$ cat src/rtl/global_defs.sv
// global_defs: shared types and sizing helpers for the arbiter family.
package global_defs;
  typedef enum logic {EDGE_POS, EDGE_NEG} edge_t;
  function automatic int src_w(input int n);
    return (n > 1) ? $clog2(n) : 1;
  endfunction
endpackage

$ cat src/rtl/rr_arbiter.sv
// rr_arbiter: combinational round-robin grant from a rotating priority pointer.
module rr_arbiter
  import global_defs::*;
#(
  parameter int N_INS = 4,
  localparam int SRC_W = src_w(N_INS)
) (
  input  logic [N_INS-1:0] req,
  input  logic [SRC_W-1:0] ptr,
  output logic [N_INS-1:0] grant,
  output logic [SRC_W-1:0] grant_idx
);
  localparam int D = 2 * N_INS;
  logic [D-1:0] w_dbl;
  // Upper copy is never masked, so wrap-around requests are still found.
  always_comb begin
    w_dbl = {req, req} & ~((D'(1) << ptr) - D'(1));
    grant_idx = '0;
    for (int j = D - 1; j >= 0; j--) if (w_dbl[j]) grant_idx = SRC_W'(j % N_INS);
    grant = (|req) ? (N_INS'(1) << grant_idx) : '0;
  end
endmodule

$ cat src/rtl/rr_arb_mux.sv
// rr_arb_mux: registered round-robin N:1 valid/ready mux with one-entry output stage.
// RR_ARB_MUX_ASSERT_EN enables simulation-only protocol checks.
module rr_arb_mux
  import global_defs::*;
#(
  parameter int WIDTH = 32,
  parameter int N_INS = 4,
  localparam int SRC_W = src_w(N_INS)
) (
  input  logic                        clk,
  input  logic                        rst_aL,
  input  logic [N_INS-1:0]            in_valid,
  input  logic [N_INS-1:0][WIDTH-1:0] in_data,
  output logic [N_INS-1:0]            in_ready,
  output logic                        out_valid,
  output logic [WIDTH-1:0]            out_data,
  output logic [SRC_W-1:0]            out_src,
  input  logic                        out_ready
);
  logic [SRC_W-1:0] r_ptr;
  logic             r_valid;
  logic [WIDTH-1:0] r_data;
  logic [SRC_W-1:0] r_src;
  logic [N_INS-1:0] w_grant;
  logic [SRC_W-1:0] w_idx;
  logic             w_load_en;
  logic             w_xfer;
  rr_arbiter #(.N_INS(N_INS)) u_arb (
    .req       (in_valid),
    .ptr       (r_ptr),
    .grant     (w_grant),
    .grant_idx (w_idx)
  );
  // Gating with rst_aL keeps producers from seeing an accept during reset.
  assign w_load_en = rst_aL & (!r_valid | out_ready);
  assign in_ready  = w_grant & {N_INS{w_load_en}};
  assign w_xfer    = |in_ready;
  assign out_valid = r_valid;
  assign out_data  = r_data;
  assign out_src   = r_src;
  always_ff @(posedge clk or negedge rst_aL) begin
    if (!rst_aL) begin
      r_ptr   <= '0;
      r_valid <= 1'b0;
      r_data  <= '0;
      r_src   <= '0;
    end else if (w_xfer) begin
      r_valid <= 1'b1;
      r_data  <= in_data[w_idx];
      r_src   <= w_idx;
      r_ptr   <= (w_idx == SRC_W'(N_INS - 1)) ? '0 : w_idx + 1'b1;
    end else if (out_ready) begin
      r_valid <= 1'b0;
    end
  end
`ifdef RR_ARB_MUX_ASSERT_EN
  edge_t w_chk_edge;
  assign w_chk_edge = EDGE_POS;
  a_onehot: assert property (@(posedge clk) disable iff (!rst_aL) $onehot0(in_ready))
    else $error("%s: in_ready not onehot0 in_ready=%b", w_chk_edge.name(), in_ready);
  a_subset: assert property (@(posedge clk) disable iff (!rst_aL) (in_ready & ~in_valid) == '0)
    else $error("%s: in_ready=%b not within in_valid=%b", w_chk_edge.name(), in_ready, in_valid);
  a_out_hold: assert property (@(posedge clk) disable iff (!rst_aL)
    out_valid && !out_ready |=> $stable(out_data) && $stable(out_src))
    else $error("%s: output changed under backpressure data=%h src=%0d", w_chk_edge.name(), out_data, out_src);
  for (genvar i = 0; i < N_INS; i++) begin : g_hold
    a_in_hold: assert property (@(posedge clk) disable iff (!rst_aL)
      in_valid[i] && !in_ready[i] |=> in_valid[i] && $stable(in_data[i]))
      else $error("%s: channel %0d dropped request valid=%b data=%h", w_chk_edge.name(), i, in_valid, in_data[i]);
  end
`endif
endmodule

$ cat config.mk
export PLATFORM = asap7
export DESIGN_NAME = rr_arb_mux
export DESIGN_NICKNAME = d
export VERILOG_FILES = /design/src/rtl/global_defs.sv /design/src/rtl/rr_arbiter.sv /design/src/rtl/rr_arb_mux.sv
export SDC_FILE = /design/constraint.sdc
export NUM_CORES = 1
export LEC_CHECK = 0
export BUFFER_PORTS_ARGS = -buffer_cell BUFx2_ASAP7_75t_R
export CORE_ASPECT_RATIO = 0.9
export CORE_MARGIN = 1
export CORE_UTILIZATION = 42
export CORNER = BC
export CTS_CLUSTER_SIZE = 28
export DETAILED_ROUTE_END_ITERATION = 6
export PLACE_DENSITY = 0.8
export SYNTH_ARGS = -nofsm -noshare
export SYNTH_HDL_FRONTEND = slang
export SYNTH_SLANG_ARGS = --single-unit
$ cat constraint.sdc
# times in ps, capacitances in fF
create_clock -name clk -period 200 [get_ports clk]
set_input_delay 40 -clock clk [delete_from_list [all_inputs] [get_ports clk]]
set_output_delay 40 -clock clk [all_outputs]
set_load 3 [all_outputs]
==> results.toml <==
[worst_setup_path]
cp-start-kind = "register"
critPathMostFrequentCell = "BUFx6f"
path_cells = "BUFx3 -> OA211x2 -> OA22x2 -> BUFx6f -> AND3x4 -> BUFx6f"
worst_r2r_endpoint = "out_data[8]"
r2r-start = "r_ptr[1]"
cp-end-kind = "output pin"
crit_start = "r_ptr[1]"
max_stage_delay_ps = 54
ff2ff_setup_slack_ps = -34
worst-path-max-fanout = 3
cp.arrival_ps = 206
reg2reg_depth = 10
path_class = "reg -> out"
slowest_stage = "DFFASRHQNx1"
worstPathRequired_ps = 160

[power]
power.switching_uw = 752
internal_power_mw = 1.39
clockPowerShare_pct = 9.7
power_frac_seq_pct = 22.8
peakVddDrop_mv = 8.73
p_leak_nw = 41.0
p_per_area_nw_per_um2 = 32800
swShare_pct = 35.1
combPwrFrac_pct = 67.5

[logic_synthesis]
yosys_register_bits = 37
syn_inst = 322
synth_area_per_cell_um2 = 0.124
yosysWarnings = 1
synth.top_cell.area_share_pct = 35.0
synth_area_leaders = "DFFASRHQNx1, AND2x2, AO221x1"
ys_seq_area_share_pct = 35.0
ys_types = 20
synth_top_area_cell = "DFFASRHQNx1"
synthesis.area_um2 = 40.1

[floorplanning]
ios = 174
die_h_um = 11.3
initial_core_util_pct = 42.5
placeableCoreArea_um2 = 94.2
die_area_um2 = 138
num_rows = 34
die_w_um = 12.3

[timing]
finalSetupViolCount = 37
post-route-period-util_pct = 123
hold_viol_final = 0
fin_worst_skew_ps = 3.21
slew_headroom_pct = 73.1
maxSlewViolCount = 0
period_needed_ps = 246
rsz0062_at_grt = "true"
tightest_slew_ps = 86.2
timing.final.ws_setup_ps = -46.4
achievable-frequency_ghz = 4.06

[worst_hold_path]
hold_end = "out_valid"
worstHoldStart = "out_ready"
hold_depth = 2
hold_class = "in -> reg"

[clock_network]
cts_sinks = 37
max-clock-path-buffers = 2
ctsHoldBuffers = 0
cts_tree = "built"
ctsRootBufferMaster = "BUFx2"
h-tree-depth = 2
clk_latency_ps = 39
path_clk_slew_ps = 26
cts_buffers = 5

[route]
wl_per_cell_um = 2.01
wirelength_mm = 1.27
vias = 4099
drtIter0Drc = 69
remaining_drc_errors = 0
dr.pass1.iters = 3
drt.antenna.violating_nets = 0
avgViaCountPerCell = 6.49

[cells_and_area]
finalNetCount = 698
fill_cells = 523
seq_area_um2 = 14.0
multi_input_area_um2 = 24.2
drive_above_1_share_pct = 66.5
synthToLayoutAreaGrowth_pct = 62.8
layout_common_cells = "BUFx2, AND2x2, INVx1"
fin_cells = 632
utilization_pct = 69.2
mostFrequentLayoutCell = "BUFx2"
diodes = 0

[global_routing]
grt_overflow = 0
grtUsagem4_pct = 3.95
busiest_layer = "M3"
m3_usage_pct = 23.7
m2_usage_pct = 22.4
track_usage_pct = 11.2
grt_pass1_wl_mm = 1.96
first_global_vias = 4278
grt_start_max_net_pins = 39

[placement]
placed_cells = 595
place.gp.congestion = 0.548
portBuffers = 173
pre_cts_ws_ps = -17.1
dp.final_hpwl_um = 895

[run]
cap_violations = 0

[run_status]
run_status = "complete, but fails checks"
violations = "setup timing"
[synth_stat cells (all sizes together)]
cell       count
INV           39
AND3           3
OAI21          1
AO21          37
OA21          35
AO221         33
OA22           1
OR4            1
AOI221         1
NOR2           1
DFFASRHQN     37
TIEHI          1
BUF           24
OA211          1
AND2         102
XNOR2          1
NAND2          2
AOI21          2
[repair_timing]
item | 4_1_cts | 5_1_grt
cloned | 9 | 0
pin swaps | 5 | 9
endpoints found under the setup margin | 36 | 37
gates resized for setup | 86 | 24
setup buffers | 19 | 9
[worst max path at each step]
stage / to / slack, ps / depth (start not counted)
2_1_floorplan: in_ready[2] / -9 / 6
3_3_place_gp: out_data[13] / -15 / 8
3_5_place_dp: out_data[12] / -17 / 9
4_1_cts: in_ready[3] / -43 / 6
5_1_grt: in_ready[3] / -51 / 6
6_report: in_ready[3] / -46 / 6
[power groups by stage]
stage          sequential (mW)  combinational (mW)  clock [mW]
5_1_grt                  0.493                1.50       0.215
4_1_cts                  0.488                1.41       0.208
6_report                 0.488                1.45       0.207
3_5_place_dp             0.498                1.07           0
2_1_floorplan            0.491               0.794           0
3_3_place_gp             0.496                1.06           0
[through the flow]
stage	hold slack, ps	cell area (um2)	total power [mW]	setup TNS, ps
finish	5.32	65.2	2.14	-1063
global route	3.82	65.2	2.20	-1184
CTS	4.71	64.6	2.11	-910
detailed placement	39.9	56.5	1.57	-529
global placement	39.5	56.5	1.56	-475
floorplan	23.1	41.9	1.29	-17.4
[registers in the layout (all words and copies together) (netlist names)]
register,flops
r_ptr,2
out_data,32
out_valid,1
out_src,2
[worst max-delay path, delay by kind of cell, from the launching register on]
kind / cells / cell delay [ps]
flip-flops: 1 / 54
AND/OR/NAND/NOR: 1 / 18
buffers and inverters: 3 / 48
AO/OA/AOI/OAI: 2 / 46
[cells by family after synthesis]
kind of cell,synth area share (%)
buf+inv,9.57
other cells,0.109
compound gates,31.1
simple gates,23.8
xor+xnor,0.400
flops,35.0
[metal layers]
| metal | share of wire [%] | vias up | wire, um |
|---|---|---|---|
| M1 | - | 1532 | - |
| M6 | 0 | 0 | 0 |
| M7 | 0 | - | 0 |
| M3 | 49 | 338 | 616 |
| M4 | 11 | 120 | 143 |
| M5 | 8.0 | 0 | 102 |
| M2 | 32 | 2109 | 406 |
[layout make-up]
class,count,share of cell area (%)
multi-input cells,221,37.1
repair buffers,222,31.7
flip-flops and latches,37,21.5
well taps,68,3.04
inverters,39,2.64
tie cells,37,2.48
clock buffers,8,1.45
No activity file was read; power rests on OpenSTA's default activity.
